==> config.mk <==
export PLATFORM = asap7
export DESIGN_NAME = reg_op_sequencer
export DESIGN_NICKNAME = d
export VERILOG_FILES = /design/src/rtl/gpp_seq_pkg.sv /design/src/rtl/reg_op_sequencer_timeout.sv /design/src/rtl/reg_op_sequencer.sv
export SDC_FILE = /design/constraint.sdc
export NUM_CORES = 1
export LEC_CHECK = 0
export ABC_AREA = 1
export BUFFER_PORTS_ARGS = -buffer_cell BUFx2_ASAP7_75t_R
export CORE_MARGIN = 1
export CORE_UTILIZATION = 50
export CORNER = BC
export DETAILED_ROUTE_END_ITERATION = 7
export GPL_TIMING_DRIVEN = 0
export PLACE_DENSITY = 0.79
export SYNTH_ARGS = -nofsm -noshare
export SYNTH_HDL_FRONTEND = slang
export SYNTH_HIERARCHICAL = 1
export SYNTH_MINIMUM_KEEP_SIZE = 0
export SYNTH_SLANG_ARGS = --single-unit
==> constraint.sdc <==
# times in ps, capacitances in fF
create_clock -name clk -period 200 [get_ports clk]
set_clock_uncertainty 15 [all_clocks]
set_input_delay 0 -clock clk [delete_from_list [all_inputs] [get_ports clk]]
set_output_delay 0 -clock clk [all_outputs]
set_load 1 [all_outputs]
==> src/rtl/gpp_seq_pkg.sv <==
// Shared types for the register-operation sequencer: opcodes, FSM states and
// the default wait-state limit used when REG_OP_TIMEOUT_EN is defined.
package gpp_seq_pkg;

    typedef enum logic [2:0] {
        OP_NOP = 3'd0,
        OP_LDR = 3'd1,
        OP_LDA = 3'd2,
        OP_ALU = 3'd3,
        OP_RDR = 3'd4
    } op_e;

    typedef enum logic [3:0] {
        ST_IDLE      = 4'd0,
        ST_WR_REG    = 4'd1,
        ST_MEM_WAIT  = 4'd2,
        ST_ACC_WR    = 4'd3,
        ST_ALU_START = 4'd4,
        ST_ALU_WAIT  = 4'd5,
        ST_ALU_SAVE  = 4'd6,
        ST_RD_OUT    = 4'd7,
        ST_ERR       = 4'd8
    } state_e;

    localparam int unsigned TIMEOUT_CYCLES_DEFAULT = 255;

endpackage

==> src/rtl/reg_op_sequencer_timeout.sv <==
// Wait-state watchdog for the sequencer; only instantiated when REG_OP_TIMEOUT_EN is defined.
module op_timeout_counter #(
    parameter logic [7:0] LIMIT = 8'd255
) (
    input  logic clk,
    input  logic rst,
    input  logic clear,
    input  logic enable,
    output logic expired
);

    logic [7:0] count;

    // count holds the number of wait cycles already spent, so the current cycle is count+1
    always_ff @(posedge clk or negedge rst) begin
        if (!rst) begin
            count <= 8'd0;
        end else if (clear) begin
            count <= 8'd0;
        end else if (enable && !expired) begin
            count <= count + 8'd1;
        end
    end

    assign expired = enable && (count == (LIMIT - 8'd1));

endmodule

==> src/rtl/reg_op_sequencer.sv <==
// Register-operation sequencer: turns NOP/LDR/LDA/ALU/RDR commands into register-file strobes.
// Define REG_OP_TIMEOUT_EN to bound the memory and ALU wait states by TIMEOUT_CYCLES.
module reg_op_sequencer
    import gpp_seq_pkg::*;
#(
    parameter int unsigned TIMEOUT_CYCLES = TIMEOUT_CYCLES_DEFAULT
) (
    input  logic       clk,
    input  logic       rst,
    input  logic       cmd_valid,
    output logic       cmd_ready,
    input  logic [2:0] cmd_op,
    input  logic       cmd_sel,
    output logic       mem_rd_req,
    input  logic       mem_rd_ack,
    output logic       alu_start,
    input  logic       alu_done,
    output logic       reg_write_x,
    output logic       reg_write_y,
    output logic       reg_write_accumulator,
    output logic       reg_read_x,
    output logic       reg_read_y,
    output logic       signal_save_after_alu,
    output logic       busy,
    output logic       done,
    output logic       err
);

    localparam logic [3:0] IDLE      = ST_IDLE;
    localparam logic [3:0] WR_REG    = ST_WR_REG;
    localparam logic [3:0] MEM_WAIT  = ST_MEM_WAIT;
    localparam logic [3:0] ACC_WR    = ST_ACC_WR;
    localparam logic [3:0] ALU_START = ST_ALU_START;
    localparam logic [3:0] ALU_WAIT  = ST_ALU_WAIT;
    localparam logic [3:0] ALU_SAVE  = ST_ALU_SAVE;
    localparam logic [3:0] RD_OUT    = ST_RD_OUT;
    localparam logic [3:0] ERR       = ST_ERR;

    logic [3:0] state;
    logic [3:0] state_next;
    logic       op_sel;
    logic       nop_done;
    logic       accept;
    logic       timeout;
    logic       reading;

    assign accept = cmd_valid && cmd_ready;

`ifdef REG_OP_TIMEOUT_EN
    logic waiting;

    assign waiting = (state == MEM_WAIT) || (state == ALU_WAIT);

    op_timeout_counter #(
        .LIMIT(8'(TIMEOUT_CYCLES))
    ) u_timeout (
        .clk    (clk),
        .rst    (rst),
        .clear  (!waiting),
        .enable (waiting),
        .expired(timeout)
    );
`else
    logic unused_timeout_cfg;

    assign unused_timeout_cfg = ^8'(TIMEOUT_CYCLES);
    assign timeout            = 1'b0;
`endif

    // an acknowledge arriving in the last allowed wait cycle still wins over the timeout
    always_comb begin
        state_next = state;
        case (state)
            IDLE: begin
                if (accept) begin
                    case (cmd_op)
                        OP_NOP:  state_next = IDLE;
                        OP_LDR:  state_next = WR_REG;
                        OP_LDA:  state_next = MEM_WAIT;
                        OP_ALU:  state_next = ALU_START;
                        OP_RDR:  state_next = RD_OUT;
                        default: state_next = ERR;
                    endcase
                end
            end
            MEM_WAIT: begin
                if (mem_rd_ack) begin
                    state_next = ACC_WR;
                end else if (timeout) begin
                    state_next = ERR;
                end
            end
            ALU_START: state_next = ALU_WAIT;
            ALU_WAIT: begin
                if (alu_done) begin
                    state_next = ALU_SAVE;
                end else if (timeout) begin
                    state_next = ERR;
                end
            end
            default: state_next = IDLE;
        endcase
    end

    always_ff @(posedge clk or negedge rst) begin
        if (!rst) begin
            state    <= IDLE;
            op_sel   <= 1'b0;
            nop_done <= 1'b0;
        end else begin
            state    <= state_next;
            nop_done <= accept && (cmd_op == OP_NOP);
            if (accept) begin
                op_sel <= cmd_sel;
            end
        end
    end

    // NOP never leaves IDLE, so its completion comes from a registered flag rather than a state
    assign cmd_ready = rst && (state == IDLE);
    assign busy      = (state != IDLE);
    assign done      = nop_done || (state == WR_REG) || (state == ACC_WR)
                    || (state == ALU_SAVE) || (state == RD_OUT);
    assign err       = (state == ERR);

    assign mem_rd_req            = (state == MEM_WAIT);
    assign alu_start             = (state == ALU_START);
    assign reg_write_x           = (state == WR_REG) && !op_sel;
    assign reg_write_y           = (state == WR_REG) && op_sel;
    assign reg_write_accumulator = (state == ACC_WR);
    assign signal_save_after_alu = (state == ALU_SAVE);

    assign reading    = (state == ALU_START) || (state == ALU_WAIT) || (state == RD_OUT);
    assign reg_read_x = reading && !op_sel;
    assign reg_read_y = reading && op_sel;

endmodule
# ---- Yosys cells after proc, flatten, opt, wreduce, memory -nomap -nowiden
# Cells that the tools add are included.
dict set report classes {
  n_reduce_logical 18
  n_mux 5
  n_eq_ne 15
}
# cell n
set ops {}
lappend ops {{case mux 4 bit (5 select lines)} 1}
lappend ops {{== test 4 x 3 -> 1 bit (second input constant)} 4}
lappend ops {{case mux 4 bit (4 select lines)} 1}
lappend ops {{2-to-1 mux 4 bit} 3}
lappend ops {{== test 4 x 2 -> 1 bit (second input constant)} 2}
lappend ops {{logical AND 1 bit} 7}
lappend ops {{== test 3 x 2 -> 1 bit (second input constant)} 2}
lappend ops {{logical OR 1 bit} 6}
lappend ops {{== test 4 x 1 -> 1 bit (second input constant)} 1}
lappend ops {{== test 4 bit (second input constant)} 1}
lappend ops {{zero test 4 bit} 1}
lappend ops {{!= test 2 bit (second input constant)} 2}
lappend ops {{nonzero test 4 bit} 1}
lappend ops {{== test 3 x 1 -> 1 bit (second input constant)} 1}
lappend ops {{== test 3 bit (second input constant)} 1}
lappend ops {{zero test 3 bit} 1}
lappend ops {{AND reduction 3 bit} 1}
lappend ops {{!= test 2 x 1 -> 1 bit (second input constant)} 1}
lappend ops {{zero test 1 bit} 1}
dict set report totals {
  word_cells 41
  register_bits 6
  input_bits 9
  out_inout_bits 12
}

# ---- Logic depth before layout (Yosys ltp)
# Gate-level depths: netlist (run 1).
dict set report depth {
  word_depth 5
  ltp_mapped 6
  depth_no_buf 6
}

# ---- Worst setup path after synthesis (run 1)
# OpenSTA, ideal clock, no wires.
dict set report synth_path {
  kind {flip-flop to flip-flop}
  startpoint {reg state[1]}
  endpoint {reg state[0]}
  t_arrival_ps 134.9
  slack_ps 35.0
  synth_period_minus_slack_ps 165.0
  stages_incl_launch_ff 6
  n_path_buf 0
  required_ps 169.9
  cell_sequence {DFFASRHQNx1 -> INVx2 -> NOR2x2 -> NAND3x2 -> NAND3x2 -> OAI21x1}
}
dict set report synth_between {
  elab_chain_len 5
  word_cells_on_any_way 11
  cone_classes {eq/ne (6); mux (1); reduce/logical (4)}
}
# item line
set synth_lines {}
lappend synth_lines {{start: declaration} reg_op_sequencer.sv:39} ;# logic [3:0] state;
lappend synth_lines {{start signal: assignment} reg_op_sequencer.sv:111} ;# state <= state_next;
lappend synth_lines {{zero test 4 bit} {reg_op_sequencer.sv:73, reg_op_sequencer.sv:120}}
lappend synth_lines {{logical AND 1 bit} reg_op_sequencer.sv:120} ;# assign cmd_ready = rst && (state == IDLE);
lappend synth_lines {{logical AND 1 bit} reg_op_sequencer.sv:47} ;# assign accept = cmd_valid && cmd_ready;
lappend synth_lines {{!= test 2 bit (no line)} --}
lappend synth_lines {{AND reduction 3 bit (no line)} --}
# Parallel ways exist; a longest one is shown, timed or not.
# A chain may end at the register's enable or synchronous reset.

# ---- Worst setup path in the final report (run 1)
dict set report layout_path {
  startpoint {reg state[1]}
  endpoint {reg op_sel}
}
dict set report layout_between {
  elab_chain_len 3
}
# item line
set layout_lines {}
lappend layout_lines {{zero test 4 bit} reg_op_sequencer.sv:120}
lappend layout_lines {{logical AND 1 bit} reg_op_sequencer.sv:120}
lappend layout_lines {{logical AND 1 bit} reg_op_sequencer.sv:47}
lappend layout_lines {{end signal: assignment} reg_op_sequencer.sv:114} ;# op_sel <= cmd_sel;
lappend layout_lines {{end: declaration} reg_op_sequencer.sv:41} ;# logic op_sel;
# Every way passes these cells.

==> flow_summary.toml, run 1 <==
[run_status]
status = "finished clean"

[place]
place_area_um2 = 11.0
hpwlAfterDp_um = 118
gp_congestion = 0.518
dp_cells = 122
numPortBuffers = 20

[floorplan]
core_region_area_um2 = 15.3
die_h_um = 6.12
rows = 14
num_io_pins = 21
dieArea_um2 = 37.4
die_w_um = 6.12
start_util_pct = 55.4

[timing]
slew_headroom_pct = 84.0
tightest_slew_ps = 51.1
fin_crit_sh_pct = 95.4
holdWs_ps = 4.98
rsz0062_at_grt = "false"
setup_tns_ps = 0
setup_violations = 0
fin_crit_ps = 191
hold_violations = 0
maxSlewViolCount = 0
max_freq_mhz = 5240

[worst_setup_path]
worstPathRequired_ps = 198
cpLargestDelayFamily = "simple AND/OR/NAND/NOR gates"
crit_buf_inv = 2
crit_path_frequent_cell = "BUFx2"
cp_num_cells = 7
ff2ff_path_depth = 7
critical_path_class = "reg2reg"
worstPathArrival_ps = 189
cp-start-kind = "flip-flop"
cp_slowest_cell = "DFFASRHQNx1"
endpoint_kind = "flip-flop"
slowest_delay_ps = 60
critPathMaxFanout = 7
critical_path.cell_chain = "NAND2x2 > NOR2x2 > AND3x4 > NAND2x1 > BUFx2 > OAI21x1 > BUFx2"

[global_route]
grt_pass1_vias = 701
grt_usage_pct = 6.28
grt_util_m2_pct = 11.9
m4_usage_pct = 3.54
overflow = 0
grt_max_degree = 9
m3_usage_pct = 12.9
top_usage_layer = "M3"
grt_pass1_wl_um = 288

[drt]
drtIter0Drc = 9
vias = 719
vias_per_cell = 4.99
dr.pass1.iters = 2
ant_nets = 0
wl_per_cell_um = 1.15
routed_wl_um = 165
drc = 0

[yosys]
synth_cell_types = 19
syn_avg_cell_area_um2 = 0.123
synthesis.area_um2 = 8.49
ys_warn_count = 32
syn-instance-count = 69
ys_ff_latch = 6
yosysSeqAreaShare_pct = 26.8

[power]
p_per_area_nw_per_um2 = 30500
sw_frac_of_total_pct = 49.9
power.net_switching_mw = 0.192
p_int_mw = 0.192
p_leak_nw = 6.87
ir_drop_mv = 7.94
seqPwrFrac_pct = 21.2
pwr-share-comb_pct = 69.9
pwr-share-clk_pct = 8.9

[cts]
htreeDepth = 1
clk_latency_ps = 26
tritoncts = "done"
cts_root_buffer = "BUFx2"
cts_inserted_buffers = 3
cts_resized = 0
clk_pin_slew_worst_paths_ps = 8
clock_sinks = 6
clock_path_buffers = 2

[cells_and_area]
drive_gt1_share_pct = 50.0
final_area_um2 = 12.6
syn2layout_area_growth_pct = 48.3
layout.cells.non_filler = 144
diodes = 0
nets = 127
mostFrequentLayoutCell = "BUFx2"
utilization_pct = 82.2
layout_common_cells = "BUFx2 (42), INVx1 (13), NAND2x1 (12)"

[run]
drv_cap = 0

[worst_hold_path]
min_path_type = "in2async"
[registers in the layout, indices dropped and copies added, names as in the netlist]
register,flops
op_sel,1
nop_done,1
state,4
[cells in the mapped netlist]
cell / n / area [um^2]
NAND3x2: 2 / 0.583
INVx1: 13 / 0.569
NOR2x1: 3 / 0.262
OR4x1: 1 / 0.102
AND3x1: 5 / 0.437
AO221x1: 1 / 0.146
INVx3: 1 / 0.0729
AOI21x1: 3 / 0.350
INVx2: 1 / 0.0583
AND3x4: 1 / 0.204
NOR2x2: 4 / 0.583
NAND2x1: 12 / 1.05
TIEHIx1: 1 / 0.0437
DFFASRHQNx1: 6 / 2.27
OA211x2: 2 / 0.233
NAND2x2: 1 / 0.146
OAI21x1: 6 / 0.700
NAND3x1: 2 / 0.321
AND2x2: 4 / 0.350
[logic make-up (layout without fill, tap and decap cells)]
logic type / Yosys count / after routing / share of synthesized area (%)
AOI/OAI and AO/OA: 12 / 12 / 16.8
DFF: 6 / 6 / 26.8
and+or+nand+nor: 35 / 35 / 47.6
buffers and inverters: 15 / 57 / 8.25
other: 1 / 6 / 0.515
[worst min-delay path, delay by kind of cell]
kind	cells	cell delay, ps
buf+inv	5	66
[worst paths after layout]
kind | from | end | slack (ps)
max | state[1] | op_sel | 9
min | rst | nop_done | 5
max reg2reg | state[1] | op_sel | 9
min reg2reg | op_sel | op_sel | 43
max in group asynchronous | rst | op_sel | 152
min in group clk | cmd_op[0] | state[3] | 9
[metal layers]
layer  up-vias  routed length [um]  share of wire (%)
M7           -                   0                  0
M6           0                   0                  0
M5           0                   4                2.4
M4          10                  23                 14
M3          49                  81                 49
M2         355                  55                 33
M1         305                   -                  -
[power groups by stage]
stage / sequential [mW] / combinational, mW / clock [mW]
2_1_floorplan: 0.0796 / 0.192 / 0
3_3_place_gp: 0.0814 / 0.240 / 0
3_5_place_dp: 0.0816 / 0.241 / 0
4_1_cts: 0.0810 / 0.265 / 0.0346
5_1_grt: 0.0824 / 0.281 / 0.0374
6_report: 0.0813 / 0.268 / 0.0342
[layout make-up]
| class | count | area (um^2) |
|---|---|---|
| multi-input cells | 47 | 5.47 |
| repair buffers | 39 | 2.84 |
| fillers | 84 | 2.73 |
| flip-flops and latches | 6 | 2.27 |
| well taps | 28 | 0.816 |
| inverters | 15 | 0.700 |
| tie cells | 6 | 0.262 |
| clock buffers | 3 | 0.219 |
[per-stage QoR]
step	power, mW	worst slack, ps
4_1_cts	0.381	11.6
3_3_place_gp	0.321	29.0
6_report	0.384	9.17
5_1_grt	0.401	4.33
3_5_place_dp	0.322	28.1
2_1_floorplan	0.272	35.0
[repair_timing]
item | CTS | global route
endpoints found under the hold margin | 12 | 0
setup buffers | 0 | 0
hold buffers | 19 | 0
(Power assumes the default switching activity.)
==> run 2: changes to the inputs <==
--- a/config.mk
+++ b/config.mk
@@ -7,12 +7,13 @@
 export LEC_CHECK = 0
 export ABC_AREA = 1
 export BUFFER_PORTS_ARGS = -buffer_cell BUFx2_ASAP7_75t_R
+export CELL_PAD_IN_SITES_DETAIL_PLACEMENT = 0
+export CELL_PAD_IN_SITES_GLOBAL_PLACEMENT = 2
 export CORE_MARGIN = 1
-export CORE_UTILIZATION = 50
+export CORE_UTILIZATION = 30
 export CORNER = BC
 export DETAILED_ROUTE_END_ITERATION = 7
-export GPL_TIMING_DRIVEN = 0
-export PLACE_DENSITY = 0.79
+export PLACE_DENSITY = 0.78
 export SYNTH_ARGS = -nofsm -noshare
 export SYNTH_HDL_FRONTEND = slang
 export SYNTH_HIERARCHICAL = 1
==> flow_summary.toml, run 2 (synthesized netlist as in run 1, its figures left out) <==
[timing]
setup_violations = 0
hold_violations = 1
maxSlewViolCount = 0
holdWs_ps = -0.216
fin_crit_ps = 189
setup_tns_ps = 0
rsz0062_at_grt = "false"
slew_headroom_pct = 84.4
max_freq_mhz = 5300
tightest_slew_ps = 49.9
fin_crit_sh_pct = 94.3

[worst_setup_path]
slowest_delay_ps = 59
ff2ff_setup_slack_ps = 11
critical_path_class = "reg2reg"
crit_path_frequent_cell = "BUFx2"
worstPathArrival_ps = 186
reg2reg_to = "op_sel"
cp-start-kind = "flip-flop"
cp_slowest_cell = "DFFASRHQNx1"
endpoint_kind = "flip-flop"
r2r-start = "state[1]"
ff2ff_path_depth = 7
critical_path.cell_chain = "NAND2x2 > NOR2x2 > AND3x4 > NAND2x1 > BUFx2 > OAI21x1 > BUFx2"
critPathMaxFanout = 7
worstPathRequired_ps = 198

[cts]
htreeDepth = 1
cts_resized = 0
cts_inserted_buffers = 3
clock_path_buffers = 2
clk_pin_slew_worst_paths_ps = 9
clock_sinks = 6
cts_root_buffer = "BUFx2"
tritoncts = "done"
clk_latency_ps = 26
cts_setup_buffers = 0

[drt]
drc = 0
wl_m3_um = 79
m4WireLength_um = 16
vias_per_cell = 4.53
drt-m2-wl_um = 65
wl_per_cell_um = 1.08
ant_nets = 0
routed_wl_um = 166
dr.pass1.iters = 2
drtIter0Drc = 7
vias = 693

[worst_hold_path]
hold_path_depth = 4
min-delay-start = "cmd_op[2]"
holdPathEnd = "nop_done"
min_path_type = "in2reg"

[global_route]
grt_pass1_wl_um = 295
overflow = 0
m4_usage_pct = 1.95
m3_usage_pct = 9.12
top_usage_layer = "M3"
grt_pass1_vias = 745
grt_max_degree = 9
grt_util_m2_pct = 8.83
grt_usage_pct = 4.39

[place]
place_area_um2 = 11.3
gp_congestion = 0.462
hpwlAfterDp_um = 140
numPortBuffers = 20

[cells_and_area]
nets = 126
multi_input_area_um2 = 5.47
diodes = 0
largest_register_ffs = 4
mostFrequentLayoutCell = "BUFx2"
drive_gt1_share_pct = 49.6
regArea_um2 = 2.27
top_regs = "state x4, nop_done x1, op_sel x1"
nFillCells = 177
final_area_um2 = 12.8
largest-register = "state"
layout_common_cells = "BUFx2 (41), INVx1 (13), NAND2x1 (12)"
syn2layout_area_growth_pct = 50.9

[run]
drv_cap = 0

[run_status]
failed_checks = "hold timing"
status = "finished with violations"

[floorplan]
rows = 19
die_h_um = 7.32
num_io_pins = 21
core_region_area_um2 = 27.1
dieArea_um2 = 53.6
die_w_um = 7.32
start_util_pct = 31.3

[power]
ir_drop_mv = 7.98
pwr-share-clk_pct = 9.4
p_int_mw = 0.192
p_per_area_nw_per_um2 = 29800
pwr-share-comb_pct = 69.3
sw_frac_of_total_pct = 49.8
p_leak_nw = 6.82
seqPwrFrac_pct = 21.3
power.net_switching_mw = 0.190
==> run 2: cell count changes in the layout (fill, tap and decap cells not counted), sizes merged <==
cell  previous run  this run
BUF             42        41
==> run 2: final cells by class <==
type	count	area share, %
clock buffer	3	1.71
inverter	15	5.47
multi-input combinational	47	42.7
sequential	6	17.8
tap	38	8.66
tie	6	2.05
timing repair buffer	38	21.6
==> run 2: stage by stage <==
| stage | setup slack [ps] | instances | hold WS [ps] | power [mW] | util [%] |
|---|---|---|---|---|---|
| floorplan | 35.0 | 74 | -31.9 | 0.272 | - |
| global placement | 27.8 | 132 | -9.75 | 0.325 | 41.5 |
| detailed placement | 26.9 | 132 | -9.69 | 0.325 | 41.5 |
| CTS | 11.3 | 153 | 0.374 | 0.385 | 47.2 |
| global route | 2.23 | 153 | 1.50 | 0.400 | 47.2 |
| finish | 11.4 | 153 | -0.216 | 0.382 | 47.2 |
==> run 2: repair_timing <==
action                                 in CTS  in global routing
setup endpoints to repair                   0                  0
endpoints found under the hold margin      12                  0
hold buffers                               18                  0
==> run 2: how the worst max path moves through the flow <==
stage	from	end	depth (start not counted)
after global placement	state[1]	state[0]	5
final	state[1]	op_sel	7
after CTS	state[1]	op_sel	7
after floorplan	state[1]	state[0]	5
after detailed placement	state[1]	state[0]	5
after global routing	state[1]	state[0]	6
==> run 2: power by group through the flow <==
stage / clock network [mW] / registers, mW / logic (mW)
finish: 0.0359 / 0.0813 / 0.265
global route: 0.0379 / 0.0826 / 0.280
CTS: 0.0361 / 0.0814 / 0.268
detailed placement: 0 / 0.0821 / 0.243
global placement: 0 / 0.0818 / 0.243
floorplan: 0 / 0.0796 / 0.192
==> run 2: per-layer routing <==
metal  part of all wire (%)  up-vias
M1                        -      303
M2                       39      354
M3                       48       28
M4                      9.6        8
M5                      2.4        0
M6                        0        0
M7                        0        -
==> run 2: worst max-delay path: cells and delay by family, from the launching register on <==
family	cells	cell delay (ps)
compound gates	1	5
buf+inv	2	29
simple gates	4	65
flops	1	59
==> run 3: changes to the inputs <==
--- a/config.mk
+++ b/config.mk
@@ -13,6 +13,7 @@
 export CORE_UTILIZATION = 30
 export CORNER = BC
 export DETAILED_ROUTE_END_ITERATION = 7
+export MAX_ROUTING_LAYER = M5
 export PLACE_DENSITY = 0.78
 export SYNTH_ARGS = -nofsm -noshare
 export SYNTH_HDL_FRONTEND = slang
==> flow_summary.toml, run 3 (synthesized netlist as in run 1, its figures left out) <==
[run_status]
status = "finished clean"

[place]
place_area_um2 = 11.3
numPortBuffers = 20
hpwlAfterDp_um = 140
gp_congestion = 0.500

[drt]
routed_wl_um = 166
wl_per_cell_um = 1.08
drtIter0Drc = 5
vias = 684
vias_per_cell = 4.44
dr.pass1.iters = 4
drc = 0
ant_nets = 0

[cells_and_area]
largest_register_ffs = 4
largest-register = "state"
diodes = 0
nets = 127
top_regs = "state x4, nop_done x1, op_sel x1"
utilization_pct = 47.4
final_area_um2 = 12.9
layout_common_cells = "BUFx2 (42), INVx1 (13), NAND2x1 (12)"
syn2layout_area_growth_pct = 51.7
nFillCells = 156
drive_gt1_share_pct = 50.0
mostFrequentLayoutCell = "BUFx2"

[timing]
rsz0062_at_grt = "false"
slew_headroom_pct = 84.3
setup_tns_ps = 0
setup_violations = 0
max_freq_mhz = 5300
fin_crit_ps = 189
hold_violations = 0
tightest_slew_ps = 50.2
fin_crit_sh_pct = 94.4
maxSlewViolCount = 0

[floorplan]
start_util_pct = 31.3
core_region_area_um2 = 27.1
die_w_um = 7.32
num_io_pins = 21
die_h_um = 7.32
rows = 19
dieArea_um2 = 53.6

[power]
p_per_area_nw_per_um2 = 29800
ir_drop_mv = 8.22
p_leak_nw = 6.87

[worst_setup_path]
worstPathArrival_ps = 196
crit_path_frequent_cell = "BUFx2"
ff2ff_setup_slack_ps = 11
critical_path_class = "reg2reg"
r2r-start = "state[0]"
slowest_delay_ps = 59
critical_path.cell_chain = "NAND2x2 > NOR2x2 > AND3x4 > NAND2x1 > BUFx2 > OAI21x1 > BUFx2"
ff2ff_path_depth = 7
cp_slowest_cell = "DFFASRHQNx1"
reg2reg_to = "op_sel"
endpoint_kind = "flip-flop"
worstPathRequired_ps = 207
cp-start-kind = "flip-flop"
critPathMaxFanout = 7

[global_route]
grt_pass1_vias = 706
grt_pass1_wl_um = 294
grt_max_degree = 9
grt_usage_pct = 5.75
overflow = 0

[cts]
clock_path_buffers = 2
cts_resized = 0
cts_hold_buffers = 19
cts_setup_buffers = 0
htreeDepth = 1
clk_pin_slew_worst_paths_ps = 9
cts_inserted_buffers = 3
tritoncts = "done"
clk_latency_ps = 26
cts_root_buffer = "BUFx2"
clock_sinks = 6

[run]
drv_cap = 0

[worst_hold_path]
min_path_type = "in2async"
[run 3: metrics by stage]
stage,setup WS [ps],hold slack [ps],cells,power (mW)
CTS,11.4,4.03,154,0.386
detailed placement,26.8,-9.81,132,0.326
floorplan,35.0,-31.9,74,0.272
finish,11.1,4.12,154,0.383
global placement,27.9,-9.68,132,0.325
global route,5.12,4.95,154,0.403
[run 3: metal layers]
metal | track usage [%] | routed length, um | vias to the layer above
M4 | 2.19 | 20 | 7
M3 | 9.06 | 81 | 29
M2 | 8.77 | 60 | 343
M6 | - | 0 | 0
M1 | - | - | 305
M7 | - | 0 | -
M5 | 1.50 | 4 | 0
[run 3: report_power, final]
group | switching [mW] | internal, mW
combinational | 0.151 | 0.115
clock | 0.0161 | 0.0199
sequential | 0.0241 | 0.0571
total | 0.191 | 0.192
[run 3: area by class of cell]
type | instances | area, um^2 | area share [%]
flip-flops and latches | 6 | 2.27 | 17.7
well taps | 38 | 1.11 | 8.61
repair buffers | 39 | 2.84 | 22.1
clock buffers | 3 | 0.219 | 1.70
tie cells | 6 | 0.262 | 2.04
multi-input cells | 47 | 5.47 | 42.5
inverters | 15 | 0.700 | 5.44
[run 3: worst max path at each step]
stage | from | end | slack (ps) | cells past startpoint
5_1_grt | state[1] | state[0] | 5 | 6
3_3_place_gp | state[1] | state[2] | 28 | 5
3_5_place_dp | state[1] | state[1] | 27 | 5
6_report | state[0] | op_sel | 11 | 7
4_1_cts | state[0] | op_sel | 11 | 7
2_1_floorplan | state[1] | state[0] | 35 | 5
[run 3: worst max-delay path: cells and delay by family (launching register included)]
kind            cells  cell delay (ps)
simple gates        4               74
compound gates      1                7
buf+inv             2               28
flops               1               59
